`src/rtl/rf_debug_port_arbiter.sv`:
```
// Shares register-file read port 2 between the core and the debug probe.
// The core has priority; a starved debug read forces a one-cycle core stall.
module rf_debug_port_arbiter #(
  parameter int unsigned ADDR_W     = 5,
  parameter int unsigned DATA_W     = 32,
  parameter int unsigned STARVE_MAX = 8
) (
  input  logic              SYS_clk,
  input  logic              SYS_reset,
  input  logic              core_rd_en,
  input  logic [ADDR_W-1:0] core_rd_addr,
  output logic              core_stall,
  input  logic              dbg_req,
  input  logic [ADDR_W-1:0] dbg_addr,
  output logic              dbg_ack,
  output logic [DATA_W-1:0] dbg_data,
  output logic              dbg_busy,
  output logic [ADDR_W-1:0] rf_rd_addr,
  input  logic [DATA_W-1:0] rf_rd_data
);

  localparam int unsigned CntW = $clog2(STARVE_MAX + 1);
  localparam logic [CntW-1:0] StarveMaxC = CntW'(STARVE_MAX);

  typedef enum logic [1:0] {StIdle, StPend, StDone} state_e;

  state_e            state_q, state_d;
  logic [CntW-1:0]   starve_cnt_q, starve_cnt_d;
  logic [ADDR_W-1:0] dbg_addr_q, dbg_addr_d;
  logic [DATA_W-1:0] dbg_data_q, dbg_data_d;
  logic              dbg_ack_q;
  logic              starved;
  logic              grant;

  always_ff @(posedge SYS_clk or posedge SYS_reset) begin
    if (SYS_reset) begin
      state_q      <= StIdle;
      starve_cnt_q <= '0;
      dbg_addr_q   <= '0;
      dbg_data_q   <= '0;
      dbg_ack_q    <= 1'b0;
    end else begin
      state_q      <= state_d;
      starve_cnt_q <= starve_cnt_d;
      dbg_addr_q   <= dbg_addr_d;
      dbg_data_q   <= dbg_data_d;
      dbg_ack_q    <= grant;
    end
  end

  always_comb begin
    state_d      = state_q;
    starve_cnt_d = starve_cnt_q;
    dbg_addr_d   = dbg_addr_q;
    dbg_data_d   = dbg_data_q;
    unique case (state_q)
      StIdle: begin
        if (dbg_req) begin
          dbg_addr_d   = dbg_addr;
          starve_cnt_d = '0;
          state_d      = StPend;
        end
      end
      StPend: begin
        if (grant) begin
          // x0 reads as zero regardless of what the array returns
          dbg_data_d = (dbg_addr_q == '0) ? '0 : rf_rd_data;
          state_d    = StDone;
        end else if (!starved) begin
          starve_cnt_d = starve_cnt_q + CntW'(1);
        end
      end
      StDone: begin
        starve_cnt_d = '0;
        state_d      = StIdle;
      end
      default: state_d = StIdle;
    endcase
  end

  always_comb begin
    starved    = (starve_cnt_q == StarveMaxC);
    grant      = (state_q == StPend) && (!core_rd_en || starved);
    core_stall = (state_q == StPend) && core_rd_en && starved;
    rf_rd_addr = grant ? dbg_addr_q : core_rd_addr;
    dbg_busy   = (state_q == StPend);
    dbg_ack    = dbg_ack_q;
    dbg_data   = dbg_data_q;
  end

endmodule

```
`config.mk`:
```
export PLATFORM = asap7
export DESIGN_NAME = rf_debug_port_arbiter
export DESIGN_NICKNAME = d
export VERILOG_FILES = /design/src/rtl/rf_debug_port_arbiter.sv
export SDC_FILE = /design/constraint.sdc
export NUM_CORES = 1
export LEC_CHECK = 0
export BUFFER_PORTS_ARGS = -buffer_cell BUFx2_ASAP7_75t_R
export CAP_MARGIN = 10
export CORE_MARGIN = 0.75
export CORE_UTILIZATION = 49
export CORNER = WC
export DETAILED_ROUTE_END_ITERATION = 8
export HOLD_SLACK_MARGIN = 15.0
export PLACE_DENSITY = 0.78
export SETUP_SLACK_MARGIN = 2.0
export SYNTH_ARGS = -nofsm -noshare
export SYNTH_HDL_FRONTEND = slang
export SYNTH_SLANG_ARGS = --single-unit
```
`constraint.sdc`:
```
# times in ps, capacitances in fF
create_clock -name SYS_clk -period 407 [get_ports SYS_clk]
set_input_delay 40.7 -clock SYS_clk [delete_from_list [all_inputs] [get_ports SYS_clk]]
set_output_delay 40.7 -clock SYS_clk [all_outputs]
set_load 2 [all_outputs]
```
# Word-level counts from Yosys, hierarchy flattened
# Cells that the tools add are included.
op_classes:
  addsub: 1
  eq_ne: 7
  reduce_logical: 12
  mux: 9
ops:
  columns: ["op", "n"]
  rows:
  - ["32-bit 2-to-1 mux", 1]
  - ["4-bit 2-to-1 mux", 3]
  - ["4-bit case mux with 3 select lines", 1]
  - ["2-bit != test (second input constant)", 3]
  - ["2-bit AND reduction", 3]
  - ["5-bit zero test", 1]
  - ["5-bit 2-to-1 mux", 1]
  - ["4-bit by 1-bit adder with 4-bit output (second input constant)", 1]
  - ["4-bit == test (second input constant)", 1]
  - ["2-bit 2-to-1 mux", 2]
  - ["2-bit case mux with 2 select lines", 1]
  - ["4-bit AND reduction", 1]
  - ["1-bit logical AND", 3]
  - ["3-bit nonzero test", 1]
  - ["2-bit by 1-bit == test with 1-bit output (second input constant)", 1]
  - ["2-bit == test (second input constant)", 1]
  - ["2-bit zero test", 1]
  - ["2-bit by 1-bit != test with 1-bit output (second input constant)", 1]
  - ["1-bit zero test", 1]
  - ["1-bit logical OR", 1]
word_totals:
  ff_bits: 44
  in_bits: 46
  out_inout_bits: 40

# Depth between registers and ports, before layout
# Gate-level depths: netlist of run 1.
logic_depth:
  depth_word: 5
  depth_mapped: 6

# Worst setup path before layout of run 1
# No wires, ideal clock.
synth_timing:
  kind: "flip-flop to flip-flop"
  start: "register starve_cnt_q[2]"
  end: "register dbg_data_q[10] (netlist: dbg_data[10])"
  arrival_ps: 317.3
  path_slack_ps: 51.2
  path_stages_with_launch: 7
  setup_ps: 38.5
  t_required_ps: 368.5
  path_cell_list: "DFFASRHQNx1 > NAND2x1 > OA31x2 > BUFx6f > BUFx6f > OR4x1 > OAI21x1"
synth_between:
  elab_chain_cells: 4
synth_rtl:
  columns: ["item", "line", "source"]
  rows:
  - ["start, declared", "28", "logic [CntW-1:0] starve_cnt_q, starve_cnt_d;"]
  - ["start signal, assigned", "44", "starve_cnt_q <= starve_cnt_d;"]
  - ["4-bit == test", "82", "starved = (starve_cnt_q == StarveMaxC);"]
  - ["1-bit logical OR", "83", "grant = (state_q == StPend) && (!core_rd_en || starved);"]
  - ["1-bit logical AND", "83", null]
  - ["2-bit AND reduction (no source line)", null, null]
  - ["end signal, assigned", "46", "dbg_data_q <= dbg_data_d;"]
  - ["end, declared", "30", "logic [DATA_W-1:0] dbg_data_q, dbg_data_d;"]
# No other way between the ends.
# A chain may end at the register's enable or synchronous reset.

# Worst setup path in the final report of run 1
layout_timing:
  start: "register starve_cnt_q[2]"
  end: "output port rf_rd_addr[4]"
layout_between:
  elab_chain_cells: 4
layout_rtl:
  columns: ["item", "line", "source"]
  rows:
  - ["4-bit == test", "82", null]
  - ["1-bit logical OR", "83", null]
  - ["1-bit logical AND", "83", null]
  - ["5-bit 2-to-1 mux", "85", "rf_rd_addr = grant ? dbg_addr_q : core_rd_addr;"]
  - ["end, declared", "18", "output logic [ADDR_W-1:0] rf_rd_addr,"]
# No other way between the ends.

==> reports/qor.yml, run 1 <==
synth:
  syn-instance-count: 253
  ys_ff_latch: 44
  synth_top_area_cell: "DFFASRHQNx1"
  synth_comb_area_leader: "compound AO/OA/AOI/OAI gates"
  synth_cell_types: 23
  synth_xor_area_frac: 0
  yosysTopAreaCellShare: 0.4965
  ys_top_cells_by_area: "DFFASRHQNx1 50%, OAI21x1 11%, INVx1 10%, OR4x1 9.7%, OA21x2 3.3%"
  synth_warnings: 1
  syn_area_per_cell_um2: 0.1328
  ys_seq_area_frac: 0.4965
  netlist_area_um2: 33.59
  synth_compound_area_frac: 0.1884
  synthSimpleGateAreaFrac: 0.1641
  synth_fa_ha_area_frac: 0
clocking:
  h-tree-depth: 2
  cts_tree: "done"
  clkLatencyLatePin_ps: 83
  cts_inserted_buffers: 5
  clockBufferDepth: 2
  cts-root-buf: "BUFx2"
  clock_sinks: 44
  path_clk_slew_ps: 63
flow_run:
  drv_cap: 0
sta:
  final.period_utilization: 1.054
  slew_violations: 0
  hold_violations: 0
  period_minus_slack_ps: 429.0
  tightestPinTransition_ps: 177.4
  max_freq_ghz: 2.331
  rsz0062_at_grt: "yes"
  holdWs_ps: 15.25
  finClkSkew_ps: 9.633
  slew_headroom: 0.4455
  fin_ws_ps: -22.03
  setup_viol: 6
routing:
  ant_nets: 0
  routed-wl-m3_um: 397
  routed_wl_um: 758
  wl_m4_um: 61
  vias: 3023
  wl_per_cell_um: 1.436
  drt-initial-drc-count: 62
  firstDrtPassIters: 4
  wl_m2_um: 262
  drc: 0
  via_per_inst: 5.725
global_routing:
  globalRoute.totalOverflow: 0
  first_global_vias: 2972
  grt_max_degree: 34
  grt_pass1_wl_mm: 1.252
  grt_usage: 0.09773
floorplanning:
  die_w_um: 9.779
  start_util: 0.5020
  die-area_um2: 95.63
  core_area_um2: 66.92
  die_height_um: 9.779
  num_rows: 30
  ioPinCount: 86
layout:
  final_nets: 513
  layout-drive-gt1-share: 0.4466
  final_cell_area_um2: 50.48
  syn_to_final_growth_pct: 50.26
  diodes: 0
  fill_cells: 339
  utilization: 0.7542
power_and_ir_drop:
  powerDensity_nw_per_um2: 9387
  vdd_drop_max_mv: 2.360
  power.leakage_nw: 498.5
  power.total_uw: 473.8
critical_path:
  critical_path_class: "flop to primary output"
  critPathLaunchType: "flop"
  critPathRequiredTime_ps: 366
  critPathMaxFanout: 6
  worst_ep_arrival_time_ps: 388
  cp-end-kind: "primary output"
placement:
  dp_hpwl_um: 494
  place_congestion: 0.5202
  io_buffers: 85
  dpl-instance-area_um2: 42.89
  dp_slack_ps: 31.01
outcome:
  outcome: "finished, violations left"
  violations: "setup timing"
worst_hold_path:
  hold_path_class: "input port to asynchronous set/reset pin"
-- placed cells by master, fill, tap and decap left out, types with 9 or more instances in the layout --
cell type    instances
NAND2x1              9
OR4x1               32
OAI21x1             33
BUFx2              169
OA21x2              11
TIEHIx1             44
INVx1               75
AO21x1              10
DFFASRHQNx1         44
-- worst max-delay path: stages, from the launching register on --
cell         delay, ps
DFFASRHQNx1        107
NAND2x1             30
OA31x2              49
NOR2x1              24
BUFx6f              34
AO21x1              31
BUFx3               30
-- registers in the layout (all words and copies together), names as in the netlist --
| name | flops |
|---|---|
| dbg_data | 32 |
| state_q | 2 |
| starve_cnt_q | 4 |
| dbg_addr_q | 5 |
| dbg_ack | 1 |
-- what timing repair did --
action                     4_1_cts  5_1_grt
setup endpoints to repair        7        7
resized for setup               15       11
hold endpoints to repair        66       11
hold buffers                    61       11
pin swaps                        4        1
setup buffers                    7        5
-- layer usage --
| layer | global-route usage | vias to the layer above | part of all wire |
|---|---|---|---|
| M6 | 0 | 0 | 0 |
| M3 | 0.2111 | 182 | 0.52 |
| M5 | 0.03769 | 0 | 0.049 |
| M7 | 0 | - | 0 |
| M1 | - | 1185 | - |
| M4 | 0.02809 | 51 | 0.080 |
| M2 | 0.1987 | 1605 | 0.35 |
-- cell type report --
type,instances,area [um^2],area share
clock buffer,7,0.6124,0.01213
clock inverter,1,0.08748,0.001733
inverter,79,3.572,0.07077
multi-input combinational,113,11.84,0.2345
sequential,44,16.68,0.3304
tap,60,1.750,0.03466
tie,44,1.925,0.03813
timing repair buffer,180,14.01,0.2776
-- path summary, 6_finish.rpt --
| check | slack (ps) | start | depth (start not counted) | end |
|---|---|---|---|---|
| worst min-delay path | 15 | SYS_reset | 3 | dbg_data[27] |
| worst max-delay path | -22 | starve_cnt_q[2] | 6 | rf_rd_addr[4] |
| worst max register to register | 22 | starve_cnt_q[2] | 6 | dbg_data[9] |
| max in group asynchronous | 245 | SYS_reset | 4 | dbg_data[6] |
| min in group SYS_clk | 19 | rf_rd_data[26] | 5 | dbg_data[26] |
| worst min register to register | 79 | dbg_data[4] | 1 | dbg_data[4] |
-- Yosys cell counts, drive strengths merged --
master	instances
AND3	2
AND4	2
AND5	2
AO21	10
AO221	1
BUF	16
DFFASRHQN	44
INV	79
NAND2	10
NOR2	3
OA21	11
OA211	1
OA31	1
OAI21	33
OR2	3
OR3	2
OR4	32
TIEHI	1
-- logic make-up (layout without fill, tap and decap cells) --
family / Yosys count / count (layout)
buf+inv: 95 / 267
compound gates: 57 / 57
simple gates: 56 / 56
flops: 44 / 44
other cells: 1 / 44
-- stage by stage --
step | instances | TNS, ps
2_1_floorplan | 296 | 0
3_3_place_gp | 436 | 0
3_5_place_dp | 436 | 0
4_1_cts | 512 | -145.4
5_1_grt | 528 | -241.3
6_report | 528 | -116.9
-- power breakdown --
group	internal [mW]	switching [mW]	total, mW
sequential	0.162	0.0357	0.198
clock	0.0192	0.0317	0.0510
combinational	0.113	0.112	0.225
total	0.294	0.179	0.474
Note: power is estimated with default switching activity, not from simulation.
==> run 2: changes to the inputs <==
Settings changed: ABC_AREA set to 1, PLACE_DENSITY 0.78 to 0.76.
==> run 2 against run 1 <==
Against the previous run:
- the flow still finishes with violations (setup timing)
- clock skew is 0.57 ps lower
- fmax is 2.4% lower
- setup slack worse by 10 ps
- clock power is 4% higher
- sequential share of layout area is 4.3 points lower
- global-route usage is 0.56 points lower
- die area is 13% higher
- critical path type unchanged
- critical endpoint is now rf_rd_addr[2]
- largest power group unchanged
==> reports/qor.yml, run 2 <==
outcome:
  outcome: "finished, violations left"
  violations: "setup timing"
global_routing:
  grt_max_degree: 29
  grt_usage: 0.09213
  first_global_vias: 3076
  grt_pass1_wl_mm: 1.321
  globalRoute.totalOverflow: 0
synth:
  synth_commonest_cells: "76 x OAI21x1, 44 x DFFASRHQNx1, 39 x INVx1"
  ys_ff_latch: 44
  yosysTopAreaCellShare: 0.4291
  ys_top_cells_by_area: "DFFASRHQNx1 43%, OAI21x1 23%, NAND2x2 13%, INVx1 4.4%, NAND2x1 4.1%"
  synth_top_area_cell: "DFFASRHQNx1"
  ys.flop_type: "DFFASRHQNx1"
  synth_warnings: 1
  syn_area_per_cell_um2: 0.1501
  syn-instance-count: 259
  async_reset_ff_frac: 1.000
  synth_cell_types: 21
  netlist_area_um2: 38.87
  synth_most_common_cell: "OAI21x1"
  ys_seq_area_frac: 0.4291
floorplanning:
  start_util: 0.5080
  die_w_um: 10.41
  num_rows: 32
  core_area_um2: 76.52
  die_height_um: 10.41
  ioPinCount: 86
  die-area_um2: 108.3
critical_path:
  cpPeakStageDelay_ps: 111
  critical_path_class: "flop to primary output"
  cp-end-kind: "primary output"
  critPathMaxFanout: 4
  worst_ep_arrival_time_ps: 399
  crit_chain: "INVx2 > NAND2x1 > OAI21x1 > NAND2x2 > BUFx3 > NAND2x1 > OAI21x1 > BUFx3"
  path_buf_inv: 3
  r2r-start: "starve_cnt_q[0]"
  critPathLaunchType: "flop"
  critPathRequiredTime_ps: 366
  cpMaxStageDelayCell: "DFFASRHQNx1"
  rr_worst_depth: 9
  r2r-end: "dbg_data[5]"
  rrSetupSlack_ps: 18
  worst-path-stages: 8
  crit_family: "flip-flops"
flow_run:
  drv_cap: 0
sta:
  tns_ps: -150.1
  setup_viol: 6
  period_minus_slack_ps: 439.4
  tightestPinTransition_ps: 144.7
  max_freq_ghz: 2.276
  hold_violations: 0
  rsz0062_at_grt: "yes"
  slew_headroom: 0.5477
  fin_ws_ps: -32.44
  slew_violations: 0
  final.period_utilization: 1.080
  finClkSkew_ps: 9.060
clocking:
  h-tree-depth: 2
  path_clk_slew_ps: 60
  clock_sinks: 44
  cts-root-buf: "BUFx2"
  clockBufferDepth: 2
  clkLatencyLatePin_ps: 81
  cts_inserted_buffers: 5
  cts_tree: "done"
power_and_ir_drop:
  vdd_drop_max_mv: 3.596
  power.leakage_nw: 583.0
  powerDensity_nw_per_um2: 9749
  power_frac_seq: 0.302
  sw_frac_of_total: 0.4379
  clockPowerShare: 0.093
  switchingPower_uw: 247.7
  combPwrFrac: 0.604
  p_int_uw: 317.4
placement:
  dp_hpwl_um: 559.5
  place_congestion: 0.5451
  io_buffers: 85
routing:
  vias: 3101
  ant_nets: 0
  drt-initial-drc-count: 44
  drc: 0
  wl_per_cell_um: 1.405
  routed_wl_um: 787
  via_per_inst: 5.538
  firstDrtPassIters: 3
layout:
  fill_cells: 360
  diodes: 0
  layout-drive-gt1-share: 0.5141
  syn_to_final_growth_pct: 49.29
  final_common_cell: "BUFx2"
  final_nets: 542
  utilization: 0.7584
  final_cell_mix: "184 x BUFx2, 76 x OAI21x1, 44 x DFFASRHQNx1, 44 x TIEHIx1"
  largest_reg_flops: 32
worst_hold_path:
  worstHoldStart: "rf_rd_data[17]"
  hold_path_class: "input port to flop"
  whs_path_depth: 5
  min_to: "dbg_data[17]"
run 2: repair_timing:
action	in CTS	in global routing
setup buffers	6	9
gates cloned	0	0
hold buffers	79	1
pin swaps	2	0
gates resized for setup	17	7
setup endpoints to repair	6	20
hold endpoints to repair	55	1
run 2: layer usage:
metal / wire [um] / vias to the layer above / global-route usage
M2: 259 / 1651 / 0.1869
M7: 0 / - / 0
M3: 420 / 162 / 0.2010
M6: 0 / 0 / 0
M5: 37 / 0 / 0.02699
M4: 69 / 47 / 0.03254
M1: - / 1241 / -
run 2: worst min-delay path, stage by stage:
cell and delay [ps]:
BUFx2 23, BUFx2 26, BUFx2 27, OAI21x1 11
OAI21x1 12
run 2: power by group through the flow:
stage	sequential (mW)	combinational [mW]	clock, mW
after floorplan	0.175	0.241	0
after global placement	0.174	0.311	0
after detailed placement	0.175	0.316	0
after CTS	0.171	0.334	0.0533
after global routing	0.174	0.359	0.0564
final	0.171	0.342	0.0528
run 2: final cells by class:
cell class / instances / area, um^2 / share of cell area
clock buffers: 7 / 0.7144 / 0.01231
inverters: 43 / 2.012 / 0.03467
multi-input cells: 156 / 18.46 / 0.3181
flip-flops and latches: 44 / 16.68 / 0.2874
well taps: 64 / 1.866 / 0.03216
tie cells: 44 / 1.925 / 0.03317
repair buffers: 202 / 16.37 / 0.2822
run 2: how the worst max path moves through the flow:
stage               startpoint       endpoint  slack (ps)
3_5_place_dp   starve_cnt_q[0]   dbg_data[21]          21
6_report       starve_cnt_q[3]  rf_rd_addr[2]         -32
3_3_place_gp   starve_cnt_q[0]   dbg_data[21]          27
5_1_grt        starve_cnt_q[3]  rf_rd_addr[2]         -50
4_1_cts        starve_cnt_q[3]  rf_rd_addr[3]         -27
2_1_floorplan  starve_cnt_q[3]  rf_rd_addr[0]          33
run 2: kinds of logic after synthesis:
kind of cell | count (synthesis) | share of synthesized area
buf+inv | 58 | 0.09940
other cells | 1 | 0.001125
flops | 44 | 0.4291
compound gates | 88 | 0.2588
simple gates | 68 | 0.2116
run 2: stage by stage:
step | hold WS (ps) | instances | setup slack [ps] | power (mW) | cell area (um^2)
3_3_place_gp | 70.43 | 458 | 27.48 | 0.4856 | 49.25
5_1_grt | 18.50 | 560 | -49.60 | 0.5893 | 58.03
6_report | 23.88 | 560 | -32.44 | 0.5657 | 58.03
4_1_cts | 15.72 | 550 | -27.17 | 0.5581 | 56.75
2_1_floorplan | 32.86 | 302 | 33.43 | 0.4152 | 40.75
3_5_place_dp | 70.85 | 458 | 20.64 | 0.4906 | 49.25
==> run 3: changes to the inputs <==
Settings changed: CELL_PAD_IN_SITES_DETAIL_PLACEMENT set to 1, CELL_PAD_IN_SITES_GLOBAL_PLACEMENT set to 1, CORE_UTILIZATION 49 to 42, PLACE_DENSITY 0.76 to not set, PLACE_DENSITY_LB_ADDON set to 0.1, SETUP_SLACK_MARGIN 2.0 to not set.
==> run 3 against run 2 <==
Against the previous run:
- the run still ends with setup timing unresolved
- sequential power barely moved
- first-iteration DRC count down 6.8%
- register-to-register slack worse by 11 ps
- core utilization decreased by 13 points
- sequential share of layout area is 0.37 points higher
- flip-flop and latch count stayed put
- non-clock buffer count decreased by 3
- combinational power is 4% lower
- worst hold slack got worse by 4.4 ps
- largest cell class unchanged
- largest power group unchanged
==> reports/qor.yml, run 3 (same netlist as run 2, synthesis figures left out) <==
global_routing:
  grt_usage: 0.09176
  grt_pass1_wl_mm: 1.474
  grt_max_degree: 39
  globalRoute.totalOverflow: 0
  first_global_vias: 3322
placement:
  dp_slack_ps: 12.66
  io_buffers: 85
  place_congestion: 0.5251
  dp_hpwl_um: 558.4
  dp_cells: 459
layout:
  final_nets: 539
  diodes: 0
  largest_reg_flops: 32
  utilization: 0.6307
  layout-drive-gt1-share: 0.5142
  finalNonFillerCells: 564
  syn_to_final_growth_pct: 47.38
  final_common_cell: "BUFx2"
  final_cell_mix: "190 x BUFx2, 76 x OAI21x1, 44 x DFFASRHQNx1, 44 x TIEHIx1, 39 x NAND2x2"
sta:
  final.period_utilization: 1.080
  slew_violations: 0
  setup_viol: 6
  period_minus_slack_ps: 439.4
  finClkSkew_ps: 8.647
  fin_ws_ps: -32.40
  tightestPinTransition_ps: 149.5
  tns_ps: -162.8
  max_freq_ghz: 2.276
  slew_headroom: 0.5327
  hold_violations: 0
  rsz0062_at_grt: "yes"
floorplanning:
  die_w_um: 11.12
  die_height_um: 11.12
  start_util: 0.4279
  die-area_um2: 123.7
  num_rows: 35
  ioPinCount: 86
  core_area_um2: 90.83
critical_path:
  cpPeakStageDelay_ps: 112
  cpMaxStageDelayCell: "DFFASRHQNx1"
  critPathMaxFanout: 6
  cp-end-kind: "primary output"
  critPathLaunchType: "flop"
  worst-path-stages: 8
  crit_chain: "INVx2 > NAND2x1 > OAI21x1 > NAND2x2 > BUFx12f > NAND2x2 > OAI21x1 > BUFx3"
  worst_ep_arrival_time_ps: 399
  crit_family: "flip-flops"
  rr_worst_depth: 7
  path_buf_inv: 3
  critical_path_class: "flop to primary output"
  critPathRequiredTime_ps: 366
routing:
  firstDrtPassIters: 2
  wl_m4_um: 66
  ant_nets: 0
  drt-initial-drc-count: 41
  drc: 0
  vias: 3113
  routed-wl-m3_um: 475
  via_per_inst: 5.520
  wl_m2_um: 300
  wl_per_cell_um: 1.557
  routed_wl_um: 878
clocking:
  clkLatencyLatePin_ps: 82
  path_clk_slew_ps: 67
  cts_inserted_buffers: 5
  cts_tree: "done"
  h-tree-depth: 2
  clock_sinks: 44
  clockBufferDepth: 2
  cts-root-buf: "BUFx2"
outcome:
  outcome: "finished, violations left"
  violations: "setup timing"
power_and_ir_drop:
  p_int_uw: 304.7
  power.total_uw: 553.9
  powerDensity_nw_per_um2: 9669
  clockPowerShare: 0.096
  switchingPower_uw: 248.6
  combPwrFrac: 0.595
  power.leakage_nw: 557.5
  vdd_drop_max_mv: 3.555
  sw_frac_of_total: 0.4489
  power_frac_seq: 0.310
worst_hold_path:
  hold_path_class: "input port to flop"
  whs_path_depth: 5
flow_run:
  drv_cap: 0
-- run 3: changes by cell type in the layout (fill, tap and decap cells not counted), moves of 2 or more --
| cell | change |
|---|---|
| BUFx12f | -2 |
| BUFx6f | -6 |
| BUFx8 | -2 |
| BUFx2 | +6 |
| BUFx3 | -2 |
-- run 3: worst register-to-register path, stage by stage, from the launching register on --
cell	delay, ps
DFFASRHQNx1	110
NAND2x1	37
OAI21x1	27
NAND2x2	36
BUFx2	42
BUFx12f	44
NAND2x2	57
OAI21x1	16
-- run 3: stage by stage --
| step | area (um^2) | hold slack [ps] |
|---|---|---|
| 3_5_place_dp | 48.70 | 70.93 |
| 5_1_grt | 57.28 | 15.70 |
| 4_1_cts | 56.47 | 16.35 |
| 6_report | 57.28 | 19.46 |
| 3_3_place_gp | 48.70 | 70.56 |
| 2_1_floorplan | 40.75 | 32.86 |
-- run 3: final cells by class --
| cell class | instances | area [um^2] |
|---|---|---|
| Fill cell | 744 | 33.55 |
| Multi-Input combinational cell | 156 | 18.52 |
| Sequential cell | 44 | 16.68 |
| Timing Repair Buffer | 199 | 15.40 |
| Tap cell | 70 | 2.041 |
| Inverter | 43 | 2.012 |
| Tie cell | 44 | 1.925 |
| Clock buffer | 7 | 0.6415 |
| Clock inverter | 1 | 0.07290 |
-- run 3: final timing paths --
| path | start | to | slack, ps |
|---|---|---|---|
| hold reg to reg | dbg_data[0] | dbg_data[0] | 104 |
| setup reg to reg | starve_cnt_q[1] | dbg_data[18] | 6 |
| max in group asynchronous | SYS_reset | dbg_data[2] | 232 |
| setup / recovery | starve_cnt_q[3] | rf_rd_addr[2] | -32 |
| hold / removal | rf_rd_data[3] | dbg_data[3] | 19 |
| min in group asynchronous | SYS_reset | dbg_data[22] | 32 |
-- run 3: metal layers --
layer,vias up,GRT usage,share of wire
M1,1236,-,-
M2,1683,0.1791,0.34
M3,144,0.2061,0.54
M4,50,0.03009,0.075
M5,0,0.02853,0.040
M6,0,0,0
M7,-,0,0
-- run 3: power by group through the flow --
stage	combinational [mW]	clock [mW]	sequential [mW]
2_1_floorplan	0.241	0	0.175
3_3_place_gp	0.305	0	0.174
4_1_cts	0.327	0.0543	0.172
3_5_place_dp	0.308	0	0.175
5_1_grt	0.348	0.0565	0.174
6_report	0.329	0.0529	0.172
-- run 3: what timing repair did --
item,4_1_cts,5_1_grt
endpoints found under the hold margin,60,7
setup endpoints to repair,6,30
cloned,1,0
hold buffers,79,7
setup buffers,7,3
pin swaps,3,4
gates resized for setup,18,2
